<file path="src/rtl/bram_seq_reader.sv">
// Burst reader for the trig/done BRAM read port: one single-word request per address, words queued in a FWFT FIFO.
// Optional request timeout is enabled by defining BRAM_RD_TIMEOUT_EN.
module bram_seq_reader #(
    parameter int FIFO_DEPTH  = 4,
    parameter int TIMEOUT_CYC = 255
) (
    input  logic        i_clk,
    input  logic        i_rst,
    input  logic        i_start,
    input  logic [12:0] i_base_addr,
    input  logic [13:0] i_len,
    output logic        o_busy,
    output logic        o_done,
    output logic        o_err,
    output logic [12:0] o_bram_addr,
    output logic        o_bram_trig,
    input  logic [31:0] i_bram_data,
    input  logic        i_bram_done,
    output logic [31:0] o_data,
    output logic        o_valid,
    input  logic        i_ready
);

    localparam int AW = $clog2(FIFO_DEPTH);
    localparam int CW = AW + 1;

    typedef enum logic [1:0] {
        ST_IDLE = 2'd0,
        ST_REQ  = 2'd1,
        ST_GAP  = 2'd2,
        ST_FIN  = 2'd3
    } state_t;

    if (FIFO_DEPTH < 2 || (FIFO_DEPTH & (FIFO_DEPTH - 1)) != 0 ||
        TIMEOUT_CYC < 1 || TIMEOUT_CYC > 65535) begin : g_bad_cfg
        $error("bram_seq_reader: illegal FIFO_DEPTH or TIMEOUT_CYC");
    end

    state_t          state_r;
    state_t          state_nxt_s;
    logic [12:0]     addr_r;
    logic [13:0]     rem_r;
    logic            busy_r;
    logic            done_r;
    logic            trig_r;
    logic [31:0]     mem_r [FIFO_DEPTH];
    logic [AW-1:0]   wr_ptr_r;
    logic [AW-1:0]   rd_ptr_r;
    logic [CW-1:0]   count_r;

    logic            accept_s;
    logic            push_s;
    logic            pop_s;
    logic            fifo_space_s;
    logic            timeout_s;

    assign accept_s     = (state_r == ST_IDLE) && i_start;
    assign push_s       = (state_r == ST_REQ) && i_bram_done;
    assign pop_s        = (count_r != {CW{1'b0}}) && i_ready;
    assign fifo_space_s = (count_r < CW'(FIFO_DEPTH));

`ifdef BRAM_RD_TIMEOUT_EN
    localparam logic [15:0] TO_LAST = 16'(TIMEOUT_CYC - 1);

    logic [15:0] to_cnt_r;
    logic        err_r;

    assign timeout_s = (state_r == ST_REQ) && !i_bram_done && (to_cnt_r == TO_LAST);

    // Request-age counter; zero outside REQ so every request starts its own count.
    always_ff @(posedge i_clk) begin
        if (i_rst) begin
            to_cnt_r <= 16'd0;
        end else if (state_r == ST_REQ) begin
            to_cnt_r <= to_cnt_r + 16'd1;
        end else begin
            to_cnt_r <= 16'd0;
        end
    end

    // Sticky timeout flag, cleared by the next accepted command.
    always_ff @(posedge i_clk) begin
        if (i_rst) begin
            err_r <= 1'b0;
        end else if (accept_s) begin
            err_r <= 1'b0;
        end else if (timeout_s) begin
            err_r <= 1'b1;
        end else begin
            err_r <= err_r;
        end
    end

    assign o_err = err_r;
`else
    assign timeout_s = 1'b0;
    assign o_err     = 1'b0;
`endif

    // Next-state decode; the FIFO space check only happens in GAP so at most one word is ever in flight.
    always_comb begin
        state_nxt_s = state_r;
        case (state_r)
            ST_IDLE: begin
                if (accept_s) begin
                    state_nxt_s = (i_len == 14'd0) ? ST_FIN : ST_GAP;
                end else begin
                    state_nxt_s = ST_IDLE;
                end
            end
            ST_GAP: begin
                if (rem_r == 14'd0) begin
                    state_nxt_s = ST_FIN;
                end else if (fifo_space_s) begin
                    state_nxt_s = ST_REQ;
                end else begin
                    state_nxt_s = ST_GAP;
                end
            end
            ST_REQ: begin
                if (i_bram_done) begin
                    state_nxt_s = ST_GAP;
                end else if (timeout_s) begin
                    state_nxt_s = ST_FIN;
                end else begin
                    state_nxt_s = ST_REQ;
                end
            end
            ST_FIN: begin
                state_nxt_s = ST_IDLE;
            end
            default: begin
                state_nxt_s = ST_IDLE;
            end
        endcase
    end

    // State register with the control outputs registered from the next state.
    always_ff @(posedge i_clk) begin
        if (i_rst) begin
            state_r <= ST_IDLE;
            busy_r  <= 1'b0;
            done_r  <= 1'b0;
            trig_r  <= 1'b0;
        end else begin
            state_r <= state_nxt_s;
            busy_r  <= (state_nxt_s != ST_IDLE);
            done_r  <= (state_nxt_s == ST_FIN);
            trig_r  <= (state_nxt_s == ST_REQ);
        end
    end

    // Burst address and remaining count; address only moves on the capture edge, when trig also drops.
    always_ff @(posedge i_clk) begin
        if (i_rst) begin
            addr_r <= 13'd0;
            rem_r  <= 14'd0;
        end else if (accept_s) begin
            addr_r <= i_base_addr;
            rem_r  <= i_len;
        end else if (push_s) begin
            addr_r <= addr_r + 13'd1;
            rem_r  <= rem_r - 14'd1;
        end else begin
            addr_r <= addr_r;
            rem_r  <= rem_r;
        end
    end

    // Output FIFO storage and pointers.
    always_ff @(posedge i_clk) begin
        if (i_rst) begin
            for (int i = 0; i < FIFO_DEPTH; i++) begin
                mem_r[i] <= 32'd0;
            end
            wr_ptr_r <= {AW{1'b0}};
            rd_ptr_r <= {AW{1'b0}};
        end else begin
            if (push_s) begin
                mem_r[wr_ptr_r] <= i_bram_data;
                wr_ptr_r        <= wr_ptr_r + AW'(1);
            end else begin
                wr_ptr_r <= wr_ptr_r;
            end
            if (pop_s) begin
                rd_ptr_r <= rd_ptr_r + AW'(1);
            end else begin
                rd_ptr_r <= rd_ptr_r;
            end
        end
    end

    // FIFO occupancy; simultaneous push and pop leave it unchanged.
    always_ff @(posedge i_clk) begin
        if (i_rst) begin
            count_r <= {CW{1'b0}};
        end else begin
            case ({push_s, pop_s})
                2'b10:   count_r <= count_r + CW'(1);
                2'b01:   count_r <= count_r - CW'(1);
                default: count_r <= count_r;
            endcase
        end
    end

    assign o_busy      = busy_r;
    assign o_done      = done_r;
    assign o_bram_trig = trig_r;
    assign o_bram_addr = addr_r;
    assign o_data      = mem_r[rd_ptr_r];
    assign o_valid     = (count_r != {CW{1'b0}});

endmodule
</file>
<file path="config.mk">
export PLATFORM = asap7
export DESIGN_NAME = bram_seq_reader
export DESIGN_NICKNAME = d
export VERILOG_FILES = /design/src/rtl/bram_seq_reader.sv
export SDC_FILE = /design/constraint.sdc
export NUM_CORES = 1
export LEC_CHECK = 0
export BUFFER_PORTS_ARGS = -buffer_cell BUFx2_ASAP7_75t_R
export CAP_MARGIN = 20
export CORE_ASPECT_RATIO = 0.6
export CORE_MARGIN = 3
export CORE_UTILIZATION = 35
export CORNER = TC
export CTS_BUF_LIST = BUFx4_ASAP7_75t_R
export DETAILED_ROUTE_END_ITERATION = 7
export GPL_TIMING_DRIVEN = 0
export PLACE_DENSITY = 0.6
export SKIP_LAST_GASP = 1
export SLEW_MARGIN = 30
export SYNTH_ARGS = -nofsm -noshare
export SYNTH_HDL_FRONTEND = slang
export SYNTH_SLANG_ARGS = --single-unit
export TNS_END_PERCENT = 100
</file>
<file path="constraint.sdc">
# times in ps, capacitances in fF
create_clock -name i_clk -period 580 [get_ports i_clk]
set_input_delay 0 -clock i_clk [delete_from_list [all_inputs] [get_ports i_clk]]
set_output_delay 0 -clock i_clk [all_outputs]
set_load 2 [all_outputs]
</file>
# Word level (Yosys, flattened, before mapping)
# Memory sizes are Yosys's and may differ from the RTL's. A register that Yosys moved wholly into a read port is not among the register bits.
# Cells that the tools add are included.
# classes
add_sub_neg	6
mul	0
div_mod_pow	0
magnitude_cmp	1
eq_ne	7
shifts	0
n_mux	21
bitwise_logic	0
n_reduce_logical	11
# op_table
operator	n
$mux W32	1
$reduce_or A32 Y1	1
$logic_not A14 Y1	2
$mux W14	2
$mux W13	2
$mux W2	7
$sub A14 B1 Y14 const B	1
$add A13 B1 Y13 const B	1
$eq A2 B2 Y1 const B	4
$pmux W2 S4	1
$mux W1	7
$eq A2 B1 Y1 const B	3
$pmux W3 S2	1
$reduce_bool A2 Y1	3
$add A2 B1 Y2 const B	2
$add A3 B1 Y3 const B	1
$logic_and A1 B1 Y1	3
$lt A3 B3 Y1 const B	1
$reduce_bool A3 Y1	1
$sub A3 B1 Y3 const B	1
$logic_not A2 Y1	1
# word_totals
register_bits	39
latch_bits	0
ramBits	128
romBits	0
input_bits	64
elab_cells	56
mem_count	1
# mem_list
name	depth	width	rd	rd_ports_with_merged_regs	write_ports	line_no	source
mem_r	4	32	1	1	4	46	logic [31:0] mem_r [FIFO_DEPTH];

# Depth between registers and ports, before layout
# Gate-level depths: netlist of the first run.
# depth
depth_word	7
ltp_mapped	8
ltp_nobuf	5

# Worst setup path before layout of the first run
# No wires, ideal clock.
# synth_timing
path_kind	register to register
from	reg rem_r[0]
to	reg rem_r[11]
setup_ps	6.8
t_arrival_ps	274.1
required_time_ps	573.2
slack_ps	299.1
stages_incl_launch_ff	6
path_buffers	0
cell_sequence	DFFHQNx1 -> AND5x1 -> AND4x1 -> AND5x1 -> XNOR2x2 -> OA211x2
# synth_between
elab_chain_len	3
# synth_lines
item	line_no	source
start, declared	42	logic [13:0] rem_r;
start signal, assigned	160	rem_r <= i_len;
start signal, assigned	163	rem_r <= rem_r - 14'd1;
start signal, assigned	166	rem_r <= rem_r;
$sub A14 B1 Y14	163	
$mux W14	161	end else if (push_s) begin
$mux W14	158	end else if (accept_s) begin
# Every way passes these cells. The select of a mux whose other input is x is not followed.
# A chain may end at the register's enable or synchronous reset.

==> impl_metrics.ini, run 1 <==
[run_status]
status = complete, no violations

[global_routing]
gr-total-overflow = 0
use_m3 = 0.111
use_m4 = 0.0241
busiest_layer = M2
grt_use_m2 = 0.156
grt_max_degree = 17
grt_pass1_wl_mm = 4.86
track_usage = 0.0639
grt_pass1_vias = 8897

[floorplanning]
die_w_um = 29.9
die_area_um2 = 609
coreArea_um2 = 335
start_util = 0.359
num_rows = 52
fp.dieH_um = 20.4
pin_count = 114

[worst_setup_path]
worstSetupStartpointType = register
critPathKind = register to primary output
end_kind = primary output
worstReg2RegEnd = mem_r[2][21]
critical_path.endpoint = o_data[27]
ff2ff_path_depth = 9
arrival_ps = 326
rrSetupSlack_ps = 257
cp_max_fo = 10
r2r_start = state_r[1]
required_ps = 580

[placement]
place_hpwl_mm = 2.35
numPortBuffers = 111
place_congestion = 0.565
pre_cts_ws_ps = 277
dpl-instance-area_um2 = 131

[synth]
avgSynthCellArea_um2 = 0.134
synth_seq_area_share = 0.410
synth_comb_area_leader = compound AO/OA/AOI/OAI gates
synth-compound-area-share = 0.325
synth_xor_xnor_area_share = 0.0148
syn_nets = 962
synth-simple-area-share = 0.159
yosysWarnings = 1
synthAdderAreaFrac = 0
ys_ff_latch = 169
syn_inst = 898
synth.distinct_cells = 37
synth_area_um2 = 120

[run]
maxCapViolCount = 0

[routing]
drtAntennaViolNets = 0
avgRoutedWirePerCell_um = 2.34
wl_m3_mm = 1.38
via_per_inst = 7.09
drcViolationCount = 0
drtIter0Drc = 154
wl_m4_um = 319
wl_m2_mm = 1.42
routed_wl_mm = 3.27
num_vias = 9926
first_pass_iters = 4

[layout]
postLayoutCoreUtil = 0.457
multi_input_area_um2 = 60.0
final_common_cell = BUFx2
nets = 1347
diodes = 0
synthToLayoutAreaGrowth_pct = 27.6
drive_gt1_frac = 0.485
ff_latch_area_um2 = 49.3
layout_common_cells = BUFx2 (426), DFFHQNx1 (169), AO21x1 (108), INVx1 (96), OA21x2 (85)
fill_cells = 1764
finalInstanceArea_um2 = 153

[power]
power_density_nw_per_um2 = 4930
p_leak_uw = 0.154
peakVddDrop_mv = 1.72
total_power_uw = 756

[clocking]
cts-root-buf = BUFx4
max-clock-path-buffers = 2
cts_buffers = 17
cts_sinks = 169
clk_pin_slew_ps = 28
cts_max_level = 4
cts_tree = built
clock_latency_ps = 79
ctsResizeCount = 0

[min_path]
holdCritPathClass = primary input to register

[timing]
setup_tns_ps = 0
hold_viol_final = 0
setup_ws_ps = 254
slew_viol_final = 0
setup-violations-final = 0
slew-limit-headroom = 0.749
max_freq_ghz = 3.07
worst_pin_slew_ps = 80.4
min_period_ps = 326
skew_ps = 5.82
fin_crit_sh = 0.562
rsz0062_at_grt = false
-- stage by stage --
step	hold WS [ps]	std cells
2_1_floorplan	7.09	898
3_3_place_gp	27.0	1113
3_5_place_dp	27.5	1113
4_1_cts	-40.9	1375
5_1_grt	0.572	1400
6_report	3.74	1400
-- critical path: stages (launching register included) --
cell and delay (ps):
DFFHQNx1 57, BUFx2 35, BUFx2 51, NAND2x1 16
OA211x2 38, AO21x1 24, BUFx2 23
-- cells by family after synthesis --
kind of cell	Yosys count
XOR/XNOR	11
buffers and inverters	174
flip-flops	169
AO/OA/AOI/OAI	362
other	1
AND/OR/NAND/NOR	181
-- routing by layer --
| layer | vias to the layer above | share of wire |
|---|---|---|
| M7 | - | 0 |
| M6 | 0 | 0 |
| M5 | 0 | 0.048 |
| M4 | 105 | 0.097 |
| M3 | 543 | 0.42 |
| M2 | 5397 | 0.43 |
| M1 | 3881 | - |
-- timing repair --
item,CTS,global route
endpoints found under the hold margin,166,18
setup buffers,0,0
hold buffers,230,25
-- state kept, by name, summed over array words and instances (netlist names), named ones only --
register / count
o_bram_trig: 1
mem_r: 128
o_busy: 1
o_bram_addr: 13
state_r: 2
o_done: 1
wr_ptr_r: 2
rd_ptr_r: 2
count_r: 3
rem_r: 14
-- cell usage after synthesis, drive strengths merged --
master,n,area [um^2]
AO221,5,0.729
AO32,8,0.933
NAND2,35,3.06
AO21,108,9.45
OR5,3,0.350
OA31,1,0.219
NOR2,47,4.11
XNOR2,11,1.78
NOR3,34,5.45
INV,98,4.32
OR2,3,0.262
BUF,76,6.56
AOI21,7,0.816
AND4,7,0.714
OR3,5,0.452
AO22,34,4.46
OAI21,69,8.05
OA211,37,4.32
OA21,85,8.68
AO31,1,0.233
NAND3,3,0.481
AND3,15,1.43
DFFHQN,169,49.3
OAI22,1,0.146
TIELO,1,0.0437
AOI22,1,0.146
AND5,5,0.583
OR4,10,1.02
AOI211,5,0.875
AND2,14,1.22
-- how the worst min path moves through the flow --
stage                    start               to  cells past startpoint
2_1_floorplan   i_bram_data[0]      mem_r[3][0]                      1
3_3_place_gp    i_base_addr[5]   o_bram_addr[5]                      3
3_5_place_dp    i_base_addr[5]   o_bram_addr[5]                      3
4_1_cts               i_len[5]         rem_r[5]                      3
5_1_grt        i_base_addr[12]  o_bram_addr[12]                      7
6_report                 i_rst       state_r[1]                      4
-- power breakdown --
group | internal [uW] | switching (uW)
clock | 65.0 | 135
combinational | 86.0 | 91.1
sequential | 364 | 14.5
total | 515 | 240
-- cell type report --
type	instances	share of cell area
multi-input combinational	554	0.391
sequential	169	0.321
timing repair buffer	366	0.174
buffer	76	0.0428
inverter	98	0.0282
tap	104	0.0198
clock buffer	17	0.0113
clock inverter	15	0.0110
tie	1	0.000285
No activity file was read; power rests on OpenSTA's default activity.
==> inputs of run 2 (changes only) <==
--- a/config.mk
+++ b/config.mk
@@ -14,7 +14,7 @@
 export CTS_BUF_LIST = BUFx4_ASAP7_75t_R
 export DETAILED_ROUTE_END_ITERATION = 7
 export GPL_TIMING_DRIVEN = 0
-export PLACE_DENSITY = 0.6
+export PLACE_DENSITY = 0.62
 export SKIP_LAST_GASP = 1
 export SLEW_MARGIN = 30
 export SYNTH_ARGS = -nofsm -noshare
==> constraint.sdc (replaced) <==
# times in ps, capacitances in fF
create_clock -name i_clk -period 280 [get_ports i_clk]
set_input_delay 0 -clock i_clk [delete_from_list [all_inputs] [get_ports i_clk]]
set_output_delay 0 -clock i_clk [all_outputs]
set_load 2 [all_outputs]
==> impl_metrics.ini, run 2 (same netlist as run 1, synthesis figures left out) <==
[layout]
largest-register = mem_r
diodes = 0
layout_common_cells = BUFx2 (362), DFFHQNx1 (168), AO21x1 (108), INVx1 (96), OA21x2 (85)
finalInstanceArea_um2 = 160
synthToLayoutAreaGrowth_pct = 33.1
largest_reg_flops = 128
final_common_cell = BUFx2
nets = 1354
drive_gt1_frac = 0.492
postLayoutCoreUtil = 0.477

[power]
swShare = 0.316
power_density_nw_per_um2 = 10000
comb_power_share = 0.250
netSwitchingPower_uw = 508
power.internal_uw = 1100
p_seq_frac = 0.487
total_power_uw = 1600
p_leak_uw = 0.173
pwr-share-clk = 0.262
peakVddDrop_mv = 4.24

[clocking]
cts_sinks = 169
max-clock-path-buffers = 2
cts_tree = built
clk_pin_slew_ps = 31
cts-root-buf = BUFx4
clock_latency_ps = 79
cts_max_level = 4
cts_buffers = 17

[placement]
pre_cts_ws_ps = -21.9
place_hpwl_mm = 2.33
dpl-instance-area_um2 = 131
place_congestion = 0.566
numPortBuffers = 111

[floorplanning]
num_rows = 52
die_w_um = 29.9
pin_count = 114
start_util = 0.359
fp.dieH_um = 20.4
coreArea_um2 = 335
die_area_um2 = 609

[routing]
num_vias = 9995
avgRoutedWirePerCell_um = 2.44
routed_wl_mm = 3.43
first_pass_iters = 6
drcViolationCount = 0
via_per_inst = 7.10
drtIter0Drc = 207
drtAntennaViolNets = 0

[timing]
slew-limit-headroom = 0.749
setup_ws_ps = -17.9
min_period_ps = 298
hold_slack_ps = 3.83
worst_pin_slew_ps = 80.3
rsz0062_at_grt = true
skew_ps = 5.64
fin_crit_sh = 1.06
slew_viol_final = 0
hold_viol_final = 0
max_freq_ghz = 3.36
setup-violations-final = 59

[worst_setup_path]
arrival_ps = 298
critPathSlowestCell = DFFHQNx1
end_kind = primary output
critPathKind = register to primary output
required_ps = 280
cp_max_fo = 10
crit_path_max_incr_delay_ps = 62
crit_chain = BUFx6f, BUFx12f, NAND2x1, OA211x2, AO21x1, BUFx2
worstSetupStartpointType = register

[global_routing]
grt_max_degree = 17
grt_pass1_vias = 8896
grt_pass1_wl_mm = 5.02
gr-total-overflow = 0
track_usage = 0.0660

[run_status]
violations = negative setup slack
status = finished, violations left

[run]
maxCapViolCount = 0

[min_path]
holdCritPathClass = primary input to register
## run 2: cell types whose count changed in the layout (fill, tap and decap cells not counted), sizes merged
cell  before  now
INV      111  110
BUF      459  467
## run 2: cell type report
| cell class | count | area (um^2) |
|---|---|---|
| buffer | 75 | 9.74 |
| sequential | 169 | 49.3 |
| clock inverter | 14 | 1.63 |
| timing repair buffer | 374 | 29.6 |
| inverter | 98 | 4.37 |
| fill | 1665 | 175 |
| clock buffer | 18 | 1.84 |
| tie | 1 | 0.0437 |
| tap | 104 | 3.03 |
| multi-input combinational | 554 | 60.4 |
## run 2: what timing repair did
item	in CTS	in global routing
pin swaps	6	6
endpoints found under the setup margin	171	163
setup buffers	17	10
hold buffers	220	4
endpoints found under the hold margin	166	3
cloned	9	4
resized for setup	81	42
## run 2: worst paths after layout
path | start | end | slack [ps] | cells past startpoint
hold / removal | i_base_addr[5] | o_bram_addr[5] | 4 | 7
hold reg to reg | mem_r[3][30] | mem_r[3][30] | 65 | 2
setup / recovery | register | o_data[29] | -18 | 6
setup reg to reg | state_r[1] | mem_r[2][7] | -7 | 8
## run 2: power groups by stage
| stage | clock (uW) | sequential (uW) | combinational, uW |
|---|---|---|---|
| floorplan | 0 | 811 | 223 |
| global placement | 0 | 816 | 302 |
| detailed placement | 0 | 816 | 303 |
| CTS | 421 | 781 | 383 |
| global route | 445 | 783 | 421 |
| finish | 421 | 782 | 401 |
## run 2: layer usage
layer,vias to the layer above,wire (um),GRT usage
M4,105,306,0.0226
M6,0,0,0
M7,-,0,0
M3,563,1460,0.116
M1,3893,-,-
M5,0,175,0.0228
M2,5434,1490,0.162
## run 2: worst max-delay path: cells and delay by family (launching register included)
family	cells	cell delay, ps
buffers and inverters	3	80
DFF	1	62
AOI/OAI and AO/OA	2	60
and+or+nand+nor	1	9
## run 2: stage by stage
stage               TNS [ps]  std cells
finish                  -546       1407
global route           -1292       1407
CTS                     -727       1391
detailed placement     -1768       1113
global placement       -1776       1113
floorplan                  0        898
==> inputs of run 3 (changes only) <==
--- a/config.mk
+++ b/config.mk
@@ -15,6 +15,7 @@
 export DETAILED_ROUTE_END_ITERATION = 7
 export GPL_TIMING_DRIVEN = 0
 export PLACE_DENSITY = 0.62
+export REMOVE_ABC_BUFFERS = 1
 export SKIP_LAST_GASP = 1
 export SLEW_MARGIN = 30
 export SYNTH_ARGS = -nofsm -noshare
==> impl_metrics.ini, run 3 (same netlist as run 1, synthesis figures left out) <==
[worst_setup_path]
arrival_ps = 314
ff2ff_path_depth = 9
critPathKind = register to primary output
rrSetupSlack_ps = -32
cp_max_fo = 7
required_ps = 280
worstReg2RegEnd = mem_r[1][0]
r2r_start = state_r[0]
end_kind = primary output
worstSetupStartpointType = register

[routing]
via_per_inst = 7.02
drtIter0Drc = 149
wl_m2_mm = 1.37
num_vias = 10100
drtAntennaViolNets = 0
first_pass_iters = 4
wl_m4_um = 285
drcViolationCount = 0
wl_m3_mm = 1.52
routed_wl_mm = 3.37
avgRoutedWirePerCell_um = 2.34

[timing]
slew-limit-headroom = 0.371
fin_crit_sh = 1.12
min_period_ps = 314
rsz0062_at_grt = true
skew_ps = 5.99
worst_pin_slew_ps = 201
max_freq_ghz = 3.18
hold_viol_final = 0
setup_ws_ps = -34.1
setup-violations-final = 139
slew_viol_final = 0

[layout]
layout_common_cells = BUFx2 (341), DFFHQNx1 (164), AO21x1 (108), INVx1 (94), OA21x2 (85)
final_common_cell = BUFx2
largest-register = mem_r
diodes = 0
postLayoutCoreUtil = 0.509
nets = 1391
synthToLayoutAreaGrowth_pct = 41.9
largest_reg_flops = 128
finalInstanceArea_um2 = 171
drive_gt1_frac = 0.522

[global_routing]
grt_pass1_wl_mm = 4.98
grt_pass1_vias = 9324
grt_max_degree = 41
gr-total-overflow = 0
track_usage = 0.0651

[power]
power_density_nw_per_um2 = 9570
p_leak_uw = 0.202
peakVddDrop_mv = 4.36

[clocking]
cts_sinks = 169
cts_tree = built
cts-root-buf = BUFx4
clk_pin_slew_ps = 28
cts_buffers = 17
max-clock-path-buffers = 2
cts_max_level = 4
clock_latency_ps = 80

[min_path]
worstHoldPathCells = 7
holdPathEnd = o_bram_addr[5]
hold_start = i_base_addr[5]
holdCritPathClass = primary input to register

[floorplanning]
start_util = 0.359
coreArea_um2 = 335
die_area_um2 = 609
die_w_um = 29.9
num_rows = 52
fp.dieH_um = 20.4
pin_count = 114

[placement]
numPortBuffers = 112
place_hpwl_mm = 1.97
pre_cts_ws_ps = -134
place_congestion = 0.537
dpl-instance-area_um2 = 132

[run_status]
status = finished, violations left
violations = negative setup slack

[run]
maxCapViolCount = 0
==> run 3: cell types whose count changed in the layout (fill, tap and decap cells not counted), sizes merged <==
cell  before  now
AND3      15   16
BUF      467  503
INV      110  109
==> run 3: repair_timing <==
action                                  4_1_cts  5_1_grt
hold endpoints to repair                    167        5
hold buffers                                237        5
setup buffers                                61       23
resized for setup                            92       52
pin swaps                                    12       16
cloned                                       15        4
endpoints found under the setup margin      184      146
==> run 3: power breakdown <==
| part | leakage (uW) | total [uW] | internal (uW) | switching [uW] |
|---|---|---|---|---|
| combinational | 0.161 | 426 | 219 | 206 |
| clock | 0.00356 | 420 | 140 | 280 |
| sequential | 0.0375 | 786 | 756 | 29.8 |
| total | 0.202 | 1630 | 1120 | 517 |
==> run 3: cell type report <==
cell class / count / area, um^2
Multi-Input combinational cell: 555 / 62.1
Fill cell: 1636 / 165
Timing Repair Buffer: 485 / 48.1
Clock buffer: 18 / 1.84
Clock inverter: 13 / 1.60
Tap cell: 104 / 3.03
Inverter: 98 / 4.43
Tie cell: 1 / 0.0437
Sequential cell: 169 / 49.4
==> run 3: critical path, cell delays in order, from the launching register on <==
cell      delay (ps)
DFFHQNx3          72
BUFx16f           26
BUFx16f           21
BUFx12f           21
NAND2x2            8
OA211x2           37
AO21x1            23
BUFx3             20
==> run 3: per-layer routing <==
layer / track usage / vias up / share of wire
M1: - / 3961 / -
M2: 0.151 / 5524 / 0.41
M3: 0.119 / 521 / 0.45
M4: 0.0215 / 120 / 0.084
M5: 0.0269 / 0 / 0.059
M6: 0 / 0 / 0
M7: 0 / - / 0
==> run 3: worst max path at each step <==
stage | from | endpoint | slack [ps] | depth (start not counted)
after floorplan | register | o_data[0] | -291 | 2
after global placement | i_rst | mem_r[0][23] | -780 | 5
after detailed placement | state_r[1] | mem_r[2][22] | -134 | 8
after CTS | register | o_data[20] | -38 | 6
after global routing | register | o_data[28] | -51 | 7
final | register | o_data[28] | -34 | 7
==> run 3: metrics by stage <==
step | hold slack [ps] | setup TNS [ps] | total power (uW) | instances
final | 7.99 | -2121 | 1630 | 1443
after detailed placement | 26.8 | -12946 | 1110 | 1077
after global placement | 27.1 | -98741 | 1100 | 1038
after floorplan | -5.29 | -31739 | 1010 | 822
after CTS | -8.45 | -1781 | 1620 | 1419
after global routing | 0.461 | -3321 | 1680 | 1443
